[src/rtl/epl_rx_parser.sv]
// Ethernet Powerlink receive parser: strips preamble/SFD, writes frame
// bytes with their index, flags SoC frames and reports length/error.
module epl_rx_parser #(
  parameter int          L       = 10,
  parameter logic [15:0] ETHTYPE = 16'h88AB,
  parameter logic [6:0]  MSG_SOC = 7'h01,
  parameter int          MIN_LEN = 64
) (
  input  logic         clk,
  input  logic         rst,
  input  logic         rx_dv,
  input  logic         rx_en,
  input  logic [7:0]   rx_data,
  output logic [7:0]   data,
  output logic [L-1:0] adress,
  output logic         we,
  output logic         head_done,
  output logic         soc,
  output logic         frame_done,
  output logic [L-1:0] frame_len,
  output logic         frame_err
);

  typedef enum logic [2:0] {
    IDLE,
    SFD_HUNT,
    HDR,
    PAYLOAD,
    DROP
  } state_t;

  localparam logic [L-1:0] IDX_MAX = '1;
  localparam logic [31:0]  MIN_U   = MIN_LEN;

  state_t       state;
  logic [L-1:0] idx;
  logic         full;
  logic         ovf;
  logic         eth_ok;
  logic         fresh;

  logic         acc;
  logic [L-1:0] len_w;
  logic         short_w;

  assign acc     = rx_dv & rx_en;
  assign len_w   = full ? IDX_MAX : idx;
  assign short_w = 32'(len_w) < MIN_U;

  always_ff @(posedge clk or negedge rst) begin
    if (!rst) begin
      state      <= IDLE;
      idx        <= '0;
      full       <= 1'b0;
      ovf        <= 1'b0;
      eth_ok     <= 1'b0;
      fresh      <= 1'b1;
      data       <= '0;
      adress     <= '0;
      we         <= 1'b0;
      head_done  <= 1'b0;
      soc        <= 1'b0;
      frame_done <= 1'b0;
      frame_len  <= '0;
      frame_err  <= 1'b0;
    end else begin
      fresh      <= 1'b0;
      we         <= 1'b0;
      head_done  <= 1'b0;
      frame_done <= 1'b0;
      if (frame_done) soc <= 1'b0;
      unique case (state)
        IDLE, SFD_HUNT: begin
          // a frame already in flight at reset release is ignored
          if (!rx_dv) begin
            state <= IDLE;
          end else if (fresh) begin
            state <= DROP;
          end else if (acc) begin
            if (rx_data == 8'h55) begin
              state <= SFD_HUNT;
            end else if (rx_data == 8'hD5) begin
              state  <= HDR;
              idx    <= '0;
              full   <= 1'b0;
              ovf    <= 1'b0;
              eth_ok <= 1'b1;
            end else begin
              state <= DROP;
            end
          end else begin
            state <= SFD_HUNT;
          end
        end
        HDR, PAYLOAD: begin
          if (!rx_dv) begin
            frame_done <= 1'b1;
            frame_len  <= len_w;
            frame_err  <= short_w | ovf | (state == HDR);
            state      <= IDLE;
          end else if (acc) begin
            if (full) begin
              ovf <= 1'b1;
            end else begin
              we     <= 1'b1;
              data   <= rx_data;
              adress <= idx;
              if (idx == IDX_MAX) full <= 1'b1;
              else idx <= idx + L'(1);
              if (state == HDR) begin
                if (idx == L'(12))
                  eth_ok <= eth_ok & (rx_data == ETHTYPE[15:8]);
                if (idx == L'(13))
                  eth_ok <= eth_ok & (rx_data == ETHTYPE[7:0]);
                if (idx == L'(14)) begin
                  head_done <= 1'b1;
                  soc       <= eth_ok & (rx_data[6:0] == MSG_SOC);
                  state     <= PAYLOAD;
                end
              end
            end
          end
        end
        DROP: begin
          if (!rx_dv) state <= IDLE;
        end
        default: state <= IDLE;
      endcase
    end
  end

endmodule

[config.mk]
export PLATFORM = ihp-sg13g2
export DESIGN_NAME = epl_rx_parser
export DESIGN_NICKNAME = d
export VERILOG_FILES = /design/src/rtl/epl_rx_parser.sv
export SDC_FILE = /design/constraint.sdc
export NUM_CORES = 1
export LEC_CHECK = 0
export BUFFER_PORTS_ARGS = -buffer_cell sg13g2_buf_2
export CORE_UTILIZATION = 35
export CTS_CLUSTER_SIZE = 7
export DETAILED_ROUTE_END_ITERATION = 10
export PLACE_DENSITY_LB_ADDON = 0.3
export SYNTH_ARGS = -nofsm -noshare
export SYNTH_HDL_FRONTEND = slang
export SYNTH_SLANG_ARGS = --single-unit
[constraint.sdc]
create_clock -name clk -period 3.3 [get_ports clk]
set_input_delay 0.66 -clock clk [delete_from_list [all_inputs] [get_ports clk]]
set_output_delay 0.66 -clock clk [all_outputs]
set_load 0.03 [all_outputs]
==> out/qor.csv, run 1 <==
metric,value,unit
status,completed,
cts-resized-gates,0,
clockRootBuffer,buf_4,
antenna_left,0,
dpl_worst_slack,1.33,ns
first_global_vias,1973,
tightest_slew,0.414,ns
cts_setup_buffers,0,
synth_cell_types,28,
clock_latency,0.24,ns
avgSynthCellArea,18.7,µm²
place.gp.congestion,0.457,
clock-sinks,50,
firstDrtPassIters,4,
layout_common_cells,"dfrbpq_1, buf_2, inv_1",
p_clk_share,22.6,%
rows,28,
port_buffers,44,
final_nets,304,
path_max_fanout,8,
max_cap_viol_count,0,
peakVddDrop,0.00215,V
drc_errors,0,
grt_max_degree,9,
syn_area,0.00430,mm²
gr-total-overflow,0,
setup_slack,1.59,ns
ys_warn_count,1,
die_w,146,µm
antenna_found_initial,0,
critPathKind,input port to flop,
layout-drive-gt1-share,19.3,%
globalRouteTotalUtil,5.34,%
core_area,0.0117,mm²
drt-initial-drc-count,140,
layout_commonest_cell,dfrbpq_1,
hp-class,flop to flop,
vias_per_cell,6.36,
dieArea,0.0213,mm²
p_switching,0.154,mW
start_kind,input port,
drv_fanout,0,
arrival,1.83,ns
cts.clk_slew.worst_paths,0.05,ns
cts_made_buffers,9,
wire_per_inst,27.0,µm
synth.net_count,242,
area_growth_syn_to_layout,13.3,%
max_freq,585,MHz
drt-total-wl,8010,µm
n_fill_cell,754,
p_leak,439,nW
num_antenna_cells,0,
cellPowerDensity,219,mW/mm²
seqPwrFrac,74.9,%
p_int,0.909,mW
hold_viol_final,0,
final-setup-viol-count,0,
dpl.hpwl,6100,µm
start_util,36.8,%
ys_seq_elements,50,
io_pins,45,
nWellTaps,0,
slew_headroom,83.5,%
yosysSeqAreaShare,57.0,%
multi_input_comb_area,0.00163,mm²
finalCritPeriodShare,51.8,%
seqCellArea,0.00245,mm²
rsz0062_at_grt,no,
critPathCaptureType,flop,
slew_violations,0,
grt_pass1_wl,12800,µm
swShare,14.5,%
fin_skew,0.00678,ns
cts_tree,built,
period_minus_slack,1.71,ns
netlist_instances,230,
die_h,146,µm
setup_tns,0,ns
cts_buffer_depth,2,
p_comb_share,2.5,%
cts_max_level,3,
cp_data_required_time,3.42,ns
vias,1883,
hold_buffers,0,
## final timing paths
kind,slack [ns],endpoint,depth (start not counted),startpoint
setup / recovery,1.59,data[0]$_DFFE_PN0P_,6,rx_dv
hold / removal,0.29,frame_len[9]$_DFFE_PN0P_,2,frame_len[9]$_DFFE_PN0P_
setup reg to reg,1.83,data[0]$_DFFE_PN0P_,5,state[1]$_DFFE_PN0P_
hold reg to reg,0.29,frame_len[9]$_DFFE_PN0P_,2,frame_len[9]$_DFFE_PN0P_
max in group asynchronous,2.11,frame_len[1]$_DFFE_PN0P_,3,rst
min in group asynchronous,0.63,adress[8]$_DFFE_PN0P_,1,rst
## area by class of cell
class,count,area share (%)
Clock buffer,9,2.68
Clock inverter,6,0.671
Inverter,17,1.90
Multi-Input combinational cell,152,33.5
Sequential cell,50,50.3
Tie cell,1,0.149
Timing Repair Buffer,61,10.7
## critical path: stages
cell and delay [ns]:
buf_2 0.07, and2_1 0.17, nand2_2 0.16, nor2_1 0.28, buf_1 0.27, mux2_1 0.22
## per-layer routing
metal,wire (µm),GRT usage (%),part of all wire (%)
Metal2,3970,12.9,50
Metal3,3840,8.87,48
Metal5,17,0,0.21
Metal4,179,0.0649,2.2
## cell usage after synthesis
library cell / number / area [µm²]
inv_1: 17 / 92.5
buf_2: 3 / 27.2
buf_16: 1 / 45.4
nand2b_1: 9 / 81.6
a221oi_1: 1 / 14.5
dfrbpq_1: 50 / 2450
or2_1: 3 / 27.2
tiehi: 1 / 7.26
nor3_2: 1 / 16.3
nand3_1: 7 / 63.5
a21oi_1: 18 / 163
a22oi_1: 3 / 32.5
and3_1: 3 / 38.1
nor4_1: 5 / 54.4
a21o_1: 3 / 38.1
or4_1: 3 / 43.5
nand4_1: 7 / 76.2
mux2_1: 19 / 345
nand2_1: 11 / 79.8
o21ai_1: 19 / 172
nor2_1: 11 / 79.8
nor2b_1: 7 / 63.5
nor3_1: 12 / 109
nand2_2: 1 / 10.9
and2_1: 3 / 27.2
or3_1: 4 / 50.8
nor4_2: 2 / 43.5
buf_1: 6 / 43.5
## flip-flops by register name (all words and copies together) (netlist names), 3 cells and up
signal	cells
adress	10
data	8
frame_len	10
idx	10
state	3
## metrics by stage
step | util, % | cells | cell area (µm²) | hold WS, ns | power [mW]
after floorplan | - | 230 | 4300 | 0.259 | 0.816
after global placement | 40.2 | 281 | 4700 | 0.270 | 0.834
after detailed placement | 40.2 | 281 | 4700 | 0.272 | 0.834
after CTS | 41.6 | 296 | 4870 | 0.287 | 1.07
after global routing | 41.6 | 296 | 4870 | 0.305 | 1.10
final | 41.6 | 296 | 4870 | 0.290 | 1.06
## power groups by stage
stage	Combinational [mW]	Clock (mW)	Sequential (mW)
CTS	0.0269	0.247	0.797
global placement	0.0265	0	0.808
floorplan	0.00857	0	0.808
global route	0.0297	0.271	0.796
detailed placement	0.0267	0	0.808
finish	0.0266	0.240	0.797
## kinds of logic after synthesis
kind of cell	share of synthesized area [%]
other cells	0.169
simple gates	20.1
mux	8.02
flops	57.0
buf+inv	4.86
compound gates	9.79
(Power assumes the default switching activity.)
==> run 2, diff against run 1 <==
ABC_AREA = 1   (was default)
clock period = 1.43 ns   (was 3.3 ns; I/O delays follow)
==> out/qor.csv, run 2 <==
metric,value,unit
p_leak,434,nW
cts.clk_slew.worst_paths,0.05,ns
first_global_vias,2056,
tightest_slew,0.326,ns
critPathMaxStageDelay,0.19,ns
nWellTaps,0,
peakVddDrop,0.00507,V
hold_end,data[3]$_DFFE_PN0P_,
start_util,36.8,%
final-setup-viol-count,0,
n_fill_cell,729,
hold_buffers,0,
antenna_left,0,
drv_fanout,0,
clock_latency,0.23,ns
die_w,146,µm
avgSynthCellArea,16.5,µm²
dieArea,0.0213,mm²
dpl.hpwl,6230,µm
reg2reg_setup_slack,0.23,ns
layout_common_cells,"dfrbpq_1, buf_2, inv_1, nor2_1, nand2_1",
wire_per_inst,22.7,µm
drt-total-wl,7840,µm
drc_errors,0,
cp_data_required_time,1.54,ns
ys_warn_count,1,
synth_cell_types,24,
fin_skew,0.00721,ns
die_h,146,µm
synthTopCellsByArea,"dfrbpq_1, nor2_1, nand2_1",
cellPowerDensity,530,mW/mm²
ys_seq_elements,50,
path_max_fanout,7,
io_pins,45,
cp_cell_sequence,inv_2 -> nor2_2 -> inv_2 -> nor2_2 -> nand2_2 -> nor2_1 -> buf_2 -> buf_1 -> nor2_1 -> a21oi_1,
setup_tns,0,ns
netlist_instances,261,
yosysSeqAreaShare,56.9,%
synth.most_common_cell,dfrbpq_1,
synth_commonest_cells,"dfrbpq_1, nor2_1, nand2_1",
finalCritPeriodShare,84.1,%
period_minus_slack,1.20,ns
cts_buffer_depth,2,
max_freq,831,MHz
place.gp.congestion,0.454,
area_growth_syn_to_layout,17.4,%
arrival,1.31,ns
firstDrtPassIters,4,
vias,1941,
core_area,0.0117,mm²
hold_slack,0.233,ns
layout_commonest_cell,dfrbpq_1,
max_cap_viol_count,0,
slew_violations,0,
rr_worst_depth,10,
cts_tree,built,
critPathKind,flop to flop,
post-route-util,43.3,%
globalRouteTotalUtil,5.30,%
cts_setup_buffers,0,
yosysTopAreaCell,dfrbpq_1,
reg_top3,"adress x10, frame_len x10, idx x10",
antenna_found_initial,0,
layout-drive-gt1-share,22.3,%
cts_made_buffers,9,
status,completed,
clockRootBuffer,buf_4,
synth.net_count,273,
r2r_start,state[1]$_DFFE_PN0P_,
hold_viol_final,0,
hp-start,rx_data[3],
critical_path.reg2reg.endpoint,adress[7]$_DFFE_PN0P_,
drt-initial-drc-count,106,
slew_headroom,87.0,%
rsz0062_at_grt,no,
rows,28,
start_kind,flop,
cts_max_level,3,
num_antenna_cells,0,
port_buffers,44,
clock-sinks,50,
synth_top_area_share,56.9,%
final_nets,354,
vias_per_cell,5.61,
cts-resized-gates,0,
slowest_stage,dfrbpq_1,
synth_flop_cell,dfrbpq_1,
gr-total-overflow,0,
syn_area,0.00431,mm²
min_path_cells,3,
hp-class,input port to flop,
critPathCaptureType,flop,
grt_max_degree,9,
grt_pass1_wl,12800,µm
run 2: cell types whose count changed in the layout (fill, tap and decap cells not counted), moves of 9 or more:
| cell | before | now |
|---|---|---|
| nand2_1 | 11 | 31 |
| mux2_1 | 19 | 8 |
| nor2_1 | 11 | 35 |
| inv_1 | 23 | 35 |
| nand3_1 | 7 | 16 |
| buf_1 | 17 | 26 |
run 2: logic make-up after synthesis:
kind of cell,count (synthesis),share of synthesized area (%)
other,1,0.169
muxes,8,3.37
AOI/OAI and AO/OA,42,9.02
buffers and inverters,41,7.16
and+or+nand+nor,119,23.4
DFF,50,56.9
run 2: area by class of cell:
cell class | count | area, µm² | area share, %
tie cells | 1 | 7.26 | 0.144
repair buffers | 78 | 709 | 14.0
clock buffers | 9 | 131 | 2.58
flip-flops and latches | 50 | 2450 | 48.4
clock inverters | 6 | 32.7 | 0.646
inverters | 33 | 187 | 3.70
multi-input cells | 169 | 1540 | 30.5
run 2: how the worst max path moves through the flow:
| stage | endpoint | slack [ns] | from |
|---|---|---|---|
| floorplan | idx[8]$_DFFE_PN0P_ | 0.27 | rx_data[1] |
| finish | adress[7]$_DFFE_PN0P_ | 0.23 | state[1]$_DFFE_PN0P_ |
| global placement | idx[6]$_DFFE_PN0P_ | 0.09 | rx_en |
| global route | adress[7]$_DFFE_PN0P_ | 0.05 | state[1]$_DFFE_PN0P_ |
| CTS | idx[8]$_DFFE_PN0P_ | 0.20 | idx[1]$_DFFE_PN0P_ |
| detailed placement | idx[2]$_DFFE_PN0P_ | 0.05 | rx_en |
run 2: power breakdown:
part,switching [mW],total [mW],internal [mW]
registers,0.0183,1.96,1.94
logic,0.116,0.179,0.0634
clock network,0.301,0.546,0.244
total,0.435,2.68,2.25
run 2: critical path, delay by kind of cell (launching register included):
family                 cells  cell delay, ns
AND/OR/NAND/NOR            5            0.41
buffers and inverters      4            0.42
flip-flops                 1            0.19
AO/OA/AOI/OAI              1            0.07
run 2: per-stage QoR:
step	std cells	power [mW]	area [µm²]	worst slack, ns
finish	346	2.68	5060	0.227
global route	346	2.77	5060	0.0498
CTS	346	2.71	5060	0.200
detailed placement	331	2.16	4890	0.0534
global placement	331	2.16	4890	0.0879
floorplan	261	2.07	4310	0.267
run 2: routing by layer:
| metal | global-route usage, % | vias up | routed length (µm) |
|---|---|---|---|
| Metal4 | 0 | 0 | 120 |
| Metal3 | 8.79 | 25 | 3620 |
| Metal1 | - | 1063 | - |
| Metal5 | 0 | - | 0 |
| Metal2 | 12.9 | 853 | 4090 |
==> run 3, diff against run 2 <==
clock period = 1.09 ns   (was 1.43 ns; I/O delays follow)
==> out/qor.csv, run 3 (synthesis gave the netlist of run 2 again) <==
metric,value,unit
status,finished with violations,
failed_checks,negative setup slack,
slew_headroom,89.4,%
cp_cell_sequence,nand2_2 -> nor2_2 -> nand4_1 -> nor3_2 -> nand3_1 -> nand2_2 -> buf_2 -> nand2_2 -> nand2_1,
hold_buffers,0,
fin_skew,0.00820,ns
hold_slack,0.210,ns
layout_common_cells,"buf_1, buf_2, dfrbpq_1",
hp-class,input port to flop,
drv_fanout,0,
slowest_stage,dfrbpq_2,
wire_per_inst,20.9,µm
r2r_start,idx[1]$_DFFE_PN0P_,
area_growth_syn_to_layout,33.2,%
peakVddDrop,0.00562,V
port_buffers,44,
critPathMaxStageDelay,0.20,ns
cts.clk_slew.worst_paths,0.05,ns
clockRootBuffer,buf_4,
reg2reg_setup_slack,-0.08,ns
nWellTaps,0,
cp_common_cell,nand2_2,
start_util,36.8,%
rows,28,
layout_commonest_cell,buf_1,
final_nets,411,
place.gp.congestion,0.456,
clock-sinks,50,
p_total,3.57,mW
path_max_fanout,3,
grt_max_degree,9,
cellPowerDensity,621,mW/mm²
cp_data_required_time,1.22,ns
critical_path.reg2reg.endpoint,idx[8]$_DFFE_PN0P_,
dieArea,0.0213,mm²
rr_worst_depth,9,
firstDrtPassIters,4,
cts_buffer_depth,2,
drc_errors,0,
drt-total-wl,8420,µm
dpl.hpwl,6520,µm
slew_violations,0,
arrival,1.30,ns
cts_max_level,3,
critPathCaptureType,flop,
num_antenna_cells,0,
setup_tns,-0.826,ns
vias,2075,
hold_viol_final,0,
hold_end,data[3]$_DFFE_PN0P_,
finalCritPeriodShare,107,%
min_path_cells,4,
critPathKind,flop to flop,
max_cap_viol_count,0,
reg_top3,"adress x10, frame_len x10, idx x10",
cts_tree,built,
antenna_left,0,
rsz0062_at_grt,yes,
antenna_found_initial,0,
layout-drive-gt1-share,31.0,%
hp-start,rx_data[3],
die_h,146,µm
gr-total-overflow,0,
globalRouteTotalUtil,5.57,%
tightest_slew,0.266,ns
clock_latency,0.24,ns
io_pins,45,
die_w,146,µm
start_kind,flop,
grt_pass1_wl,13300,µm
core_area,0.0117,mm²
final-setup-viol-count,15,
cts_made_buffers,9,
vias_per_cell,5.15,
max_freq,855,MHz
first_global_vias,2229,
drt-initial-drc-count,53,
period_minus_slack,1.17,ns
p_leak,401,nW
setup_slack,-0.0799,ns
==> run 3: cell types whose count changed in the layout (fill, tap and decap cells not counted), moves of 8 or more <==
cell,before,now
nand2_1,31,21
buf_1,26,69
nor2_2,4,16
nand2_2,6,16
buf_2,48,56
nor2_1,35,23
==> run 3: layout make-up <==
class | count | area, µm²
Fill cell | 705 | 5950
Clock buffer | 9 | 131
Multi-Input combinational cell | 169 | 1670
Inverter | 33 | 191
Sequential cell | 50 | 2460
Timing Repair Buffer | 135 | 1250
Clock inverter | 6 | 32.7
Tie cell | 1 | 7.26
==> run 3: worst max-delay path by stage <==
stage | start | to | slack, ns | cells past startpoint
3_3_place_gp | rx_dv | soc$_DFF_PN0_ | -0.11 | 8
4_1_cts | idx[1]$_DFFE_PN0P_ | idx[1]$_DFFE_PN0P_ | -0.05 | 9
6_report | idx[1]$_DFFE_PN0P_ | idx[8]$_DFFE_PN0P_ | -0.08 | 9
3_5_place_dp | rx_dv | soc$_DFF_PN0_ | -0.14 | 8
2_1_floorplan | rx_data[1] | idx[8]$_DFFE_PN0P_ | 0.0008 | 9
5_1_grt | idx[1]$_DFFE_PN0P_ | idx[8]$_DFFE_PN0P_ | -0.19 | 9
==> run 3: metal layers <==
layer	track usage, %	wire [µm]
Metal2	14.2	4720
Metal3	8.73	3630
Metal4	0	62
Metal5	0	0
==> run 3: per-stage QoR <==
step / worst slack (ns) / cell area [µm²] / instances / utilization (%)
final: -0.0799 / 5740 / 403 / 49.1
after global routing: -0.193 / 5740 / 403 / 49.1
after CTS: -0.0514 / 5520 / 398 / 47.2
after detailed placement: -0.144 / 5240 / 379 / 44.9
after global placement: -0.115 / 5240 / 379 / 44.9
after floorplan: 0.000768 / 4310 / 261 / -
==> run 3: report_power, final <==
part	internal (mW)	total [mW]	switching (mW)
logic	0.104	0.264	0.160
registers	2.54	2.57	0.0278
clock network	0.321	0.728	0.407
==> run 3: worst max-delay path, delay by kind of cell, from the launching register on <==
kind / cells / cell delay, ns
flip-flops: 1 / 0.20
AND/OR/NAND/NOR: 8 / 0.75
buffers and inverters: 1 / 0.11
==> run 3: what timing repair did <==
action | in CTS | in global routing
setup endpoints to repair | 24 | 31
gates cloned | 0 | 0
setup buffers | 4 | 6
pin swaps | 6 | 13
resized for setup | 19 | 35
